`config.mk`:
```
export PLATFORM = asap7
export DESIGN_NAME = mop_acc_regfile
export DESIGN_NICKNAME = d
export VERILOG_FILES = /design/src/rtl/mop_acc_regfile.sv
export SDC_FILE = /design/constraint.sdc
export NUM_CORES = 2
export LEC_CHECK = 0
export BUFFER_PORTS_ARGS = -buffer_cell BUFx4_ASAP7_75t_R
export CAP_MARGIN = 0
export CORE_MARGIN = 1
export CORE_UTILIZATION = 45
export CORNER = TC
export CTS_BUF_LIST = BUFx16f_ASAP7_75t_R
export CTS_CLUSTER_SIZE = 40
export DETAILED_ROUTE_END_ITERATION = 7
export GPL_TIMING_DRIVEN = 0
export PLACE_DENSITY_LB_ADDON = 0.05
export SYNTH_ARGS = -nofsm -noshare
export SYNTH_HDL_FRONTEND = slang
export SYNTH_SLANG_ARGS = --single-unit
```
`constraint.sdc`:
```
# times in ps, capacitances in fF
create_clock -name clk -period 1540 [get_ports clk]
set_input_delay 462 -clock clk [delete_from_list [all_inputs] [get_ports clk]]
set_output_delay 462 -clock clk [all_outputs]
set_load 2 [all_outputs]
```
`src/rtl/mop_acc_regfile.sv`:
```
// Integer register file with a LANES x LANES outer-product accumulator tile mapped above the GPRs.
// Reads are combinational with writeback forwarding; MOP sequences update one tile row per cycle.
module mop_acc_regfile #(
  parameter int XLEN    = 32,
  parameter int ELEM_W  = 8,
  parameter int LANES   = XLEN / ELEM_W,
  parameter int NUM_GPR = 32,
  parameter int ADDR_W  = 6
) (
  input  logic              clk,
  input  logic              rst,
  input  logic [ADDR_W-1:0] r_regs_addr1,
  input  logic [ADDR_W-1:0] r_regs_addr2,
  output logic [XLEN-1:0]   r_regs_o1,
  output logic [XLEN-1:0]   r_regs_o2,
  input  logic              w_regs_en,
  input  logic [ADDR_W-1:0] w_regs_addr,
  input  logic [XLEN-1:0]   w_regs_data,
  input  logic              mop_valid,
  output logic              mop_ready,
  input  logic [1:0]        mop_mode,
  input  logic [XLEN-1:0]   mop_a,
  input  logic [XLEN-1:0]   mop_b,
  output logic              mop_busy,
  output logic              mop_done,
  output logic              acc_wr_err
);

  localparam int NREG  = NUM_GPR + LANES;
  localparam int CNT_W = (LANES > 1) ? $clog2(LANES) : 1;
  localparam logic [CNT_W-1:0] LAST_ROW = CNT_W'(LANES - 1);
  localparam logic [2*ELEM_W:0] ELEM_MAX = {{(ELEM_W+1){1'b0}}, {ELEM_W{1'b1}}};

  typedef enum logic {IDLE, BUSY} state_t;

  state_t            state;
  logic [XLEN-1:0]   regs [NREG];
  logic [CNT_W-1:0]  cnt;
  logic [XLEN-1:0]   lat_a;
  logic [XLEN-1:0]   lat_b;
  logic [1:0]        lat_mode;
  logic [ADDR_W-1:0] row_addr;
  logic [XLEN-1:0]   upd_row;
  logic              wr_ok;

  function automatic logic is_gpr(input logic [ADDR_W-1:0] a);
    return (a != '0) && (int'(a) < NUM_GPR);
  endfunction

  function automatic logic is_tile(input logic [ADDR_W-1:0] a);
    return (int'(a) >= NUM_GPR) && (int'(a) < NREG);
  endfunction

  // Tile rows are locked against direct writes while a sequence owns them.
  assign wr_ok = w_regs_en &&
                 (is_gpr(w_regs_addr) || (is_tile(w_regs_addr) && state == IDLE));

  function automatic logic [XLEN-1:0] rd_port(input logic [ADDR_W-1:0] a);
    if (wr_ok && w_regs_addr == a)
      return w_regs_data;
    else if (is_gpr(a) || is_tile(a))
      return regs[a];
    else
      return '0;
  endfunction

  assign r_regs_o1 = rd_port(r_regs_addr1);
  assign r_regs_o2 = rd_port(r_regs_addr2);
  assign mop_ready = (state == IDLE);
  assign mop_busy  = (state == BUSY);
  assign row_addr  = ADDR_W'(NUM_GPR) + ADDR_W'(cnt);

  always_comb begin
    logic [ELEM_W-1:0]   b_i;
    logic [ELEM_W-1:0]   acc;
    logic [ELEM_W-1:0]   nxt;
    logic [2*ELEM_W-1:0] prod;
    logic [2*ELEM_W:0]   sum;
    upd_row = '0;
    b_i     = lat_b[cnt*ELEM_W +: ELEM_W];
    acc     = '0;
    nxt     = '0;
    prod    = '0;
    sum     = '0;
    for (int k = 0; k < LANES; k++) begin
      acc  = regs[row_addr][k*ELEM_W +: ELEM_W];
      prod = {{ELEM_W{1'b0}}, lat_a[k*ELEM_W +: ELEM_W]} * {{ELEM_W{1'b0}}, b_i};
      sum  = {1'b0, prod} + {{(ELEM_W+1){1'b0}}, acc};
      case (lat_mode)
        2'b00:   nxt = sum[ELEM_W-1:0];
        2'b01:   nxt = (sum > ELEM_MAX) ? {ELEM_W{1'b1}} : sum[ELEM_W-1:0];
        2'b10:   nxt = prod[ELEM_W-1:0];
        default: nxt = '0;
      endcase
      upd_row[k*ELEM_W +: ELEM_W] = nxt;
    end
  end

  always_ff @(posedge clk or negedge rst) begin
    if (!rst) begin
      for (int i = 0; i < NREG; i++) regs[i] <= '0;
      state      <= IDLE;
      cnt        <= '0;
      lat_a      <= '0;
      lat_b      <= '0;
      lat_mode   <= '0;
      mop_done   <= 1'b0;
      acc_wr_err <= 1'b0;
    end else begin
      mop_done   <= 1'b0;
      acc_wr_err <= w_regs_en && is_tile(w_regs_addr) && (state == BUSY);
      if (wr_ok) regs[w_regs_addr] <= w_regs_data;
      case (state)
        IDLE: begin
          if (mop_valid) begin
            lat_a    <= mop_a;
            lat_b    <= mop_b;
            lat_mode <= mop_mode;
            cnt      <= '0;
            state    <= BUSY;
          end
        end
        BUSY: begin
          regs[row_addr] <= upd_row;
          cnt            <= cnt + 1'b1;
          if (cnt == LAST_ROW) begin
            state    <= IDLE;
            mop_done <= 1'b1;
          end
        end
        default: state <= IDLE;
      endcase
    end
  end

endmodule
```
`asap7_excerpts/config.mk`:
```
# Excerpt of asap7/config.mk
# The design's config.mk overrides what is set with ?=.
export DONT_USE_CELLS          = *x1p*_ASAP7* *xp*_ASAP7*
export DONT_USE_CELLS          += SDF* ICG*
export IO_PLACER_H             ?= M4
export IO_PLACER_V             ?= M5
export PLACE_DENSITY ?= 0.60
export MIN_ROUTING_LAYER       ?= M2
export MIN_CLK_ROUTING_LAYER   ?= M4
export MAX_ROUTING_LAYER       ?= M7
```
`asap7_excerpts/tech.lef`:
```
# Excerpt of asap7/lef/asap7_tech_1x_201209.lef
LAYER M1
  TYPE ROUTING ;
  DIRECTION VERTICAL ;
  PITCH 0.036 ;
  WIDTH 0.018 ;
END M1
LAYER M2
  TYPE ROUTING ;
  DIRECTION HORIZONTAL ;
  WIDTH 0.018 ;
  PITCH 0.045 0.036 ;
END M2
LAYER M3
  TYPE ROUTING ;
  DIRECTION VERTICAL ;
  PITCH 0.036 ;
  WIDTH 0.018 ;
END M3
LAYER M4
  TYPE ROUTING ;
  DIRECTION HORIZONTAL ;
  PITCH 0.048 ;
  WIDTH 0.024 ;
END M4
LAYER M5
  TYPE ROUTING ;
  DIRECTION VERTICAL ;
  PITCH 0.048 ;
  WIDTH 0.024 ;
END M5
LAYER M6
  TYPE ROUTING ;
  DIRECTION HORIZONTAL ;
  PITCH 0.064 ;
  WIDTH 0.032 ;
END M6
LAYER M7
  TYPE ROUTING ;
  DIRECTION VERTICAL ;
  PITCH 0.064 ;
  WIDTH 0.032 ;
  TYPE ROUTING ;
  DIRECTION VERTICAL ;
END M7
# Excerpt of asap7/lef/asap7sc7p5t_28_R_1x_220121a.lef
SITE asap7sc7p5t
  CLASS CORE ;
  SIZE 0.054 BY 0.270 ;
END asap7sc7p5t
```
`asap7_excerpts/setRC.tcl`:
```
# Excerpt of asap7/setRC.tcl
# kohm/um and fF/um, for estimates until the routed wires are extracted.
set_layer_rc -layer M2 -resistance 4.62311E-02 -capacitance 1.84542E-01
set_layer_rc -layer M3 -resistance 3.63251E-02 -capacitance 1.53955E-01
set_layer_rc -layer M4 -resistance 2.03083E-02 -capacitance 1.89434E-01
set_layer_rc -layer M5 -resistance 1.93005E-02 -capacitance 1.71593E-01
set_layer_rc -layer M6 -resistance 1.18619E-02 -capacitance 1.76146E-01
set_layer_rc -layer M7 -resistance 1.25311E-02 -capacitance 1.47030E-01
set_wire_rc -signal -resistance 3.23151E-02 -capacitance 1.73323E-01
set_wire_rc -clock -resistance 5.13971E-02 -capacitance 1.44549E-01
```
`asap7_excerpts/cells.lib`:
```
/* Parts of the Liberty data used for synthesis and timing (excerpt, values as in the source). It
   holds, for a selection of cell families, the type with the most instances after synthesis. It
   also covers part of the worst setup path after synthesis. Delay tables are given for some arcs of
   that path, cut to the rows and columns near its slews and loads. Of an arc's conditions, only
   those that set its delay on the path are kept. All files have the units and conditions of the
   first. Other cells, attributes and tables are omitted. */
/* asap7/lib/NLDM/asap7sc7p5t_AO_RVT_TT_nldm_211120.lib.gz */
library (asap7sc7p5t_AO_RVT_TT_nldm_211120) {
  delay_model : table_lookup;
  capacitive_load_unit (1,ff);
  leakage_power_unit : "1pW";
  time_unit : "1ps";
  voltage_unit : "1V";
  input_threshold_pct_fall : 50;
  input_threshold_pct_rise : 50;
  nom_temperature : 25;
  nom_voltage : 0.7;
  output_threshold_pct_fall : 50;
  output_threshold_pct_rise : 50;
  slew_lower_threshold_pct_fall : 10;
  slew_lower_threshold_pct_rise : 10;
  slew_upper_threshold_pct_fall : 90;
  slew_upper_threshold_pct_rise : 90;
  operating_conditions (PVT_0P7V_25C) {
    process : 1;
    temperature : 25;
    voltage : 0.7;
  }
  lu_table_template (delay_template_7x7_x1) {
    variable_1 : input_net_transition;
    variable_2 : total_output_net_capacitance;
  }
  cell (AO21x1_ASAP7_75t_R) {
    area : 0.08748;
    leakage_power () {
      value : 121.333;
    }
    pin (Y) {
      direction : output;
      function : "(A1 * A2) + (B)";
      max_capacitance : 46.08;
      timing () {
        related_pin : "B";
        timing_sense : positive_unate;
        timing_type : combinational;
        when : "(!A1 * A2)";
        cell_fall (delay_template_7x7_x1) {
          index_1 ("10, 20");
          index_2 ("0.72, 1.44");
          values ( \
            "22.0584, 25.1099", \
            "24.6174, 27.6486" \
          );
        }
      }
    }
    pin (A1) {
      direction : input;
      capacitance : 0.556025;
    }
    pin (A2) {
      direction : input;
      capacitance : 0.57002;
    }
    pin (B) {
      direction : input;
      capacitance : 0.570737;
    }
  }
  cell (AO22x1_ASAP7_75t_R) {
    area : 0.13122;
    pin (Y) {
      direction : output;
      function : "(A1 * A2) + (B1 * B2)";
      max_capacitance : 46.08;
      timing () {
        related_pin : "B2";
        timing_sense : positive_unate;
        timing_type : combinational;
        when : "(!A1 * A2 * B1)";
        cell_fall (delay_template_7x7_x1) {
          index_1 ("10, 20, 40");
          index_2 ("0.72, 1.44, 2.88, 5.76");
          values ( \
            "25.3277, 28.6138, 34.2984, 44.1288", \
            "28.4966, 31.7846, 37.349, 47.2748", \
            "34.4244, 37.735, 43.3268, 53.2789" \
          );
        }
      }
    }
    pin (A1) {
      direction : input;
      capacitance : 0.373286;
    }
    pin (A2) {
      direction : input;
      capacitance : 0.408576;
    }
    pin (B1) {
      direction : input;
      capacitance : 0.396932;
    }
    pin (B2) {
      direction : input;
      capacitance : 0.423442;
    }
  }
  cell (AO32x1_ASAP7_75t_R) {
    area : 0.11664;
    pin (Y) {
      direction : output;
      function : "(A1 * A2 * A3) + (B1 * B2)";
      max_capacitance : 46.08;
      timing () {
        related_pin : "B2";
        timing_sense : positive_unate;
        timing_type : combinational;
        when : "(A1 * A2 * !A3 * B1)";
        cell_fall (delay_template_7x7_x1) {
          index_1 ("5, 10");
          index_2 ("0.72, 1.44");
          values ( \
            "28.6414, 32.1138", \
            "30.1156, 33.5554" \
          );
        }
      }
    }
    pin (A1) {
      direction : input;
      capacitance : 0.502399;
    }
    pin (A2) {
      direction : input;
      capacitance : 0.416872;
    }
    pin (A3) {
      direction : input;
      capacitance : 0.465327;
    }
    pin (B1) {
      direction : input;
      capacitance : 0.443051;
    }
    pin (B2) {
      direction : input;
      capacitance : 0.401133;
    }
  }
}
/* asap7/lib/NLDM/asap7sc7p5t_INVBUF_RVT_TT_nldm_220122.lib.gz */
library (asap7sc7p5t_INVBUF_RVT_TT_nldm_211120) {
  lu_table_template (delay_template_7x7_x1) {
    variable_1 : input_net_transition;
    variable_2 : total_output_net_capacitance;
  }
  cell (BUFx2_ASAP7_75t_R) {
    area : 0.0729;
    pin (Y) {
      direction : output;
      function : "A";
      max_capacitance : 92.16;
      timing () {
        related_pin : "A";
        timing_sense : positive_unate;
        timing_type : combinational;
        cell_rise (delay_template_7x7_x1) {
          index_1 ("5, 10, 20, 40, 80, 160");
          index_2 ("1.44, 2.88, 5.76, 11.52");
          values ( \
            "17.1391, 20.4947, 26.5415, 38.1179", \
            "18.9382, 22.2233, 28.3809, 39.8884", \
            "22.2077, 25.515, 31.5351, 43.0399", \
            "27.6291, 31.04, 37.1229, 48.6769", \
            "34.9755, 38.488, 44.615, 56.2311", \
            "44.65, 48.4698, 54.6971, 66.3408" \
          );
        }
      }
    }
    pin (A) {
      direction : input;
      capacitance : 0.534279;
    }
  }
}
/* asap7/lib/NLDM/asap7sc7p5t_OA_RVT_TT_nldm_211120.lib.gz */
library (asap7sc7p5t_OA_RVT_TT_nldm_211120) {
  lu_table_template (delay_template_7x7_x1) {
    variable_1 : input_net_transition;
    variable_2 : total_output_net_capacitance;
  }
  cell (OA211x2_ASAP7_75t_R) {
    area : 0.11664;
    pin (Y) {
      direction : output;
      function : "(A1 * B * C) + (A2 * B * C)";
      max_capacitance : 92.16;
      timing () {
        related_pin : "B";
        timing_sense : positive_unate;
        timing_type : combinational;
        when : "(A1 * A2 * C)";
        cell_fall (delay_template_7x7_x1) {
          index_1 ("5, 10, 20, 40");
          index_2 ("1.44, 2.88");
          values ( \
            "35.09, 39.0991", \
            "36.8354, 40.8781", \
            "40.1358, 44.159", \
            "47.7278, 51.6978" \
          );
        }
      }
    }
    pin (A1) {
      direction : input;
      capacitance : 0.488092;
    }
    pin (A2) {
      direction : input;
      capacitance : 0.516908;
    }
    pin (B) {
      direction : input;
      capacitance : 0.393812;
    }
    pin (C) {
      direction : input;
      capacitance : 0.404454;
    }
  }
}
/* asap7/lib/NLDM/asap7sc7p5t_SEQ_RVT_TT_nldm_220123.lib */
library (asap7sc7p5t_SEQ_RVT_TT_nldm_220123) {
  cell (DFFASRHQNx1_ASAP7_75t_R) {
    area : 0.37908;
    leakage_power () {
      value : 288.555;
    }
    pin (QN) {
      direction : output;
      function : "IQN";
      max_capacitance : 46.08;
    }
    pin (CLK) {
      direction : input;
      capacitance : 0.462899;
    }
    pin (D) {
      direction : input;
      capacitance : 0.561679;
    }
    pin (RESETN) {
      direction : input;
      capacitance : 0.73979;
    }
    pin (SETN) {
      direction : input;
      capacitance : 1.07945;
    }
    ff (IQN,IQNN) {
      clear : "!SETN";
      clocked_on : "CLK";
      next_state : "!D";
      preset : "!RESETN";
    }
  }
}
/* asap7/lib/NLDM/asap7sc7p5t_SIMPLE_RVT_TT_nldm_211120.lib.gz */
library (asap7sc7p5t_SIMPLE_RVT_TT_nldm_211120) {
  lu_table_template (delay_template_7x7_x1) {
    variable_1 : input_net_transition;
    variable_2 : total_output_net_capacitance;
  }
  cell (NAND2x1_ASAP7_75t_R) {
    area : 0.08748;
    leakage_power () {
      value : 91.2355;
    }
    pin (Y) {
      direction : output;
      function : "(!A) + (!B)";
      max_capacitance : 46.08;
      timing () {
        related_pin : "B";
        timing_sense : negative_unate;
        timing_type : combinational;
        cell_fall (delay_template_7x7_x1) {
          index_1 ("40, 80, 160");
          index_2 ("0.72, 1.44, 2.88");
          values ( \
            "12.9037, 16.8992, 23.1671", \
            "15.9811, 21.3879, 30.0204", \
            "19.2702, 26.6206, 38.4652" \
          );
        }
      }
    }
    pin (A) {
      direction : input;
      capacitance : 0.990183;
    }
    pin (B) {
      direction : input;
      capacitance : 0.990331;
    }
  }
  cell (NOR2x1_ASAP7_75t_R) {
    area : 0.08748;
    leakage_power () {
      value : 82.0628;
    }
    pin (Y) {
      direction : output;
      function : "(!A * !B)";
      max_capacitance : 46.08;
    }
    pin (A) {
      direction : input;
      capacitance : 1.00136;
    }
    pin (B) {
      direction : input;
      capacitance : 1.01718;
    }
  }
}
```
* Cells and area after synthesis, for the excerpt's cell types
Cells by type:
- AO21x1 | number 1460, total area 127.721 sq um
- NOR2x1 | number 1438, total area 125.796 sq um
- DFFASRHQNx1 | number 1191, total area 451.484 sq um
- NAND2x1 | number 1091, total area 95.441 sq um
- OA211x2 | number 1085, total area 126.554 sq um
- BUFx2 | number 958, total area 69.838 sq um
- AO32x1 | number 163, total area 19.012 sq um
- AO22x1 | number 41, total area 5.380 sq um
- types not in the excerpt (42) | number 2690, total area 245.425 sq um
- all cells | number 10117, total area 1266.652 sq um

* Slew, load and delay along the worst setup path after synthesis
OpenSTA, ideal clock, no wires.
Launch: path kind input to output, arrival at the input port 462.0 ps
Arcs:
- BUFx2 | timing arc A to Y, edges rise to rise, input slew 0.0 ps, load capacitance 5.43 fF, cell delay 24.0 ps
- BUFx2 | timing arc A to Y, edges rise to rise, input slew 27.5 ps, load capacitance 7.16 fF, cell delay 36.4 ps
- BUFx2 | timing arc A to Y, edges rise to rise, input slew 35.1 ps, load capacitance 9.43 fF, cell delay 43.1 ps
- BUFx2 | timing arc A to Y, edges rise to rise, input slew 45.0 ps, load capacitance 8.11 fF, cell delay 42.8 ps
- BUFx2 | timing arc A to Y, edges rise to rise, input slew 39.5 ps, load capacitance 10.06 fF, cell delay 45.6 ps
- NAND2x1 | timing arc B to Y, edges rise to fall, input slew 47.7 ps, load capacitance 0.39 fF, cell delay 11.5 ps
- OA211x2 | timing arc B to Y, edges fall to fall, input slew 13.7 ps, load capacitance 0.57 fF, cell delay 35.6 ps
- AO21x1 | timing arc B to Y, edges fall to fall, input slew 12.6 ps, load capacitance 0.40 fF, cell delay 21.4 ps
- AO32x1 | timing arc B2 to Y, edges fall to fall, input slew 8.0 ps, load capacitance 0.42 fF, cell delay 28.1 ps
- AO22x1 | timing arc B2 to Y, edges fall to fall, input slew 10.0 ps, load capacitance 2.00 fF, cell delay 30.8 ps
At the end point: arrival time 781.4 ps, required time 1078.0 ps, path slack 296.6 ps

==> results.cfg <==
[outcome]
status = finished with violations
violations = max-slew violations

[worst_setup_path]
cp.arrival_ps = 1027
path_class = in2out
timing.rr.start = cnt[0]
path_cells = BUFx2 -> INVx1 -> BUFx2 -> BUFx2 -> BUFx2 -> NAND2x1 -> AO32x1 -> OR3x1 -> AO32x1 -> AO22x1 -> BUFx4
critical_path.max_stage_delay_ps = 74
reg2reg_to = regs[95]
end_kind = output port
r2r_slack_ps = 141
startpoint_type = input pin
crit_fanout = 10
cpMostUsedCell = BUFx2
critical_path.slowest_cell = INVx1
cp.required_ps = 1078
critical_path_buf_inv_count = 6
r2r_cells = 36
cpLargestDelayFamily = buffers and inverters

[logic_synthesis]
synth-seq-cells = 1191
synth_top_flop_cell = DFFASRHQNx1
seq_area_frac_synth_pct = 35.6
syn_inst = 10117
synth_area_leader_cell = DFFASRHQNx1
yosysTopAreaCellShare_pct = 35.6
ys_types = 50
async_flop_share_pct = 100
syn_area_per_cell_um2 = 0.125
synthTopCellsByArea = DFFASRHQNx1 (36%), AO21x1 (10%), OA211x2 (10%)
yosysWarnings = 1
synth_area_mm2 = 0.00127

[placement]
hpwl_mm = 47.6
portBuffers = 145
gp_congestion = 0.762
dpl_worst_slack_ps = 96.7

[clock_tree]
htree_levels = 3
cts_root_buf = BUFx16f
numClockSinks = 1191
numCtsBuffers = 79
ctsHoldBuffers = 0
post-cts-setup-buffers = 0
post_cts_resized = 0
ctsLongestPathBuffers = 4
clk_latency_ps = 117
tritoncts = done
cts.clk_slew.worst_paths_ps = 16

[sta]
fin_crit_sh_pct = 96.7
worst_pin_slew_ps = 344
max_freq_mhz = 672
setup_viol = 0
slew_viol_final = 95
max-slew-margin-rel_pct = -7.45
clock_skew_ps = 15.0
min_period_ps = 1489
setup_ws_ps = 50.9
grt_setup_unrepaired = no
hold-worst-slack_ps = 76.2
finalHoldViolCount = 0

[die]
core_area_mm2 = 0.00281
fp.dieH_um = 55.1
die_w_um = 55.1
fp-row-count = 196
pin_count = 188
start_util_pct = 45.1
fp.dieArea_mm2 = 0.00303

[global_route]
grtUsageTotal_pct = 23.2
grt_max_degree = 121
grt_pass1_wl_mm = 78.5
grt_pass1_vias = 94254
grt_overflow = 0

[worst_hold_path]
worstHoldStart = regs[487]
min_to = regs[487]
hold_depth = 2
hp-class = reg2reg

[drt]
antenna_left = 0
routed_wl_mm = 61.5
drt_pre_antenna_iters = 6
vias_per_cell = 9.83
drtIter0Drc = 4238
drcViolationCount = 0
vias = 119838
wl_per_cell_um = 5.05

[power]
leakage_nw = 969
ir_worst_vdd_uv = 6450
p_per_area_mw_per_mm2 = 5440

[run]
cap_violations = 0

[layout]
syn_to_final_growth_pct = 9.40
fin_nets = 11826
antenna_cells = 0
drive_above_1_share_pct = 25.6
## cell usage in the layout, fill, tap and decap left out, types with 70 or more instances in the layout
| cell type | count |
|---|---|
| AO21x1 | 1460 |
| NOR2x1 | 1438 |
| DFFASRHQNx1 | 1191 |
| TIEHIx1 | 1191 |
| NAND2x1 | 1091 |
| OA211x2 | 1085 |
| BUFx2 | 958 |
| INVx1 | 921 |
| OR3x1 | 544 |
| AND3x1 | 209 |
| AO32x1 | 163 |
| FAx1 | 162 |
| BUFx4 | 144 |
| AND2x2 | 130 |
| XNOR2x2 | 123 |
| OA21x2 | 116 |
| OR2x2 | 80 |
| BUFx16f | 79 |
| AO221x1 | 70 |
## routing by layer
metal / global-route usage (%) / wire length, um / up-vias / share of wire (%)
M3: 42.5 / 26500 / 15024 / 43
M1: - / - / 35498 / -
M5: 8.54 / 3840 / 289 / 6.2
M4: 16.9 / 13100 / 2443 / 21
M2: 47.4 / 17800 / 66570 / 29
M7: 0.0163 / 25 / - / 0.041
M6: 0.164 / 275 / 14 / 0.45
## cells in the mapped netlist, types with 5 or more instances
cell	count
OAI22x1	8
AND4x1	15
OR5x1	5
XNOR2x1	8
OA21x2	116
NOR2x1	1438
AND2x2	130
AO21x1	1460
OAI21x1	40
FAx1	162
BUFx6f	10
MAJx2	44
AO211x2	13
AOI22x1	11
BUFx2	958
NOR2x2	5
OR3x1	544
AND3x1	209
DFFASRHQNx1	1191
AO22x1	41
OA22x2	7
AOI21x1	9
OA211x2	1085
AO32x1	163
AO221x1	70
NAND2x1	1091
OR2x2	80
INVx1	915
XNOR2x2	123
AO31x2	10
AOI211x1	12
AO21x2	23
XOR2x2	34
OR4x1	33
BUFx3	27
## per-stage QoR
step	cell area, um^2	setup TNS (ps)	util (%)	total power [mW]	instances
global route	1390	0	49.4	7.72	12189
floorplan	1320	0	-	5.89	11307
detailed placement	1360	0	48.3	6.71	12053
CTS	1390	0	49.4	7.45	12189
finish	1390	0	49.4	7.54	12189
global placement	1350	-167985	48.1	6.70	12042
## kinds of logic after synthesis
family	after synthesis	synth area share, %
AO/OA/AOI/OAI	3080	25.5
adder cells (fa/ha/maj)	206	3.07
other	1	0.00345
buffers and inverters	1913	9.00
AND/OR/NAND/NOR	3561	24.7
XOR/XNOR	165	2.10
flip-flops	1191	35.6
## tightest hold or removal path, stage by stage (launching register included)
cell         delay [ps]
DFFASRHQNx1          58
NOR2x1               14
AO21x1               18
## cell type report
class	instances	area, um^2
Buffer	997	73.9
Clock buffer	79	25.3
Clock inverter	57	4.68
Fill cell	15624	1420
Inverter	916	40.1
Multi-Input combinational cell	7012	701
Sequential cell	1191	451
Tap cell	590	17.2
Tie cell	1191	52.1
Timing Repair Buffer	156	19.7
## power breakdown
| part | total (mW) | internal, mW | switching, mW |
|---|---|---|---|
| Sequential | 1.32 | 1.12 | 0.201 |
| Combinational | 5.47 | 2.49 | 2.98 |
| Clock | 0.748 | 0.368 | 0.380 |
| Total | 7.54 | 3.98 | 3.56 |
## flip-flops by register name, summed over array words and instances (netlist names)
name        cells
regs         1120
acc_wr_err      1
lat_a          32
mop_done        1
lat_b          32
cnt             2
mop_busy        1
lat_mode        2
## worst max-delay path by stage
stage               startpoint            end  slack, ps  cells past startpoint
5_1_grt        r_regs_addr2[1]  r_regs_o2[14]         79                     11
2_1_floorplan  r_regs_addr2[1]  r_regs_o2[28]        297                     10
4_1_cts        r_regs_addr2[1]  r_regs_o2[14]         96                     11
6_report       r_regs_addr2[1]  r_regs_o2[14]         51                     11
3_3_place_gp               rst      regs[498]       -336                      1
3_5_place_dp   r_regs_addr2[1]  r_regs_o2[14]         97                     11
Note: power is estimated with default switching activity, not from simulation.
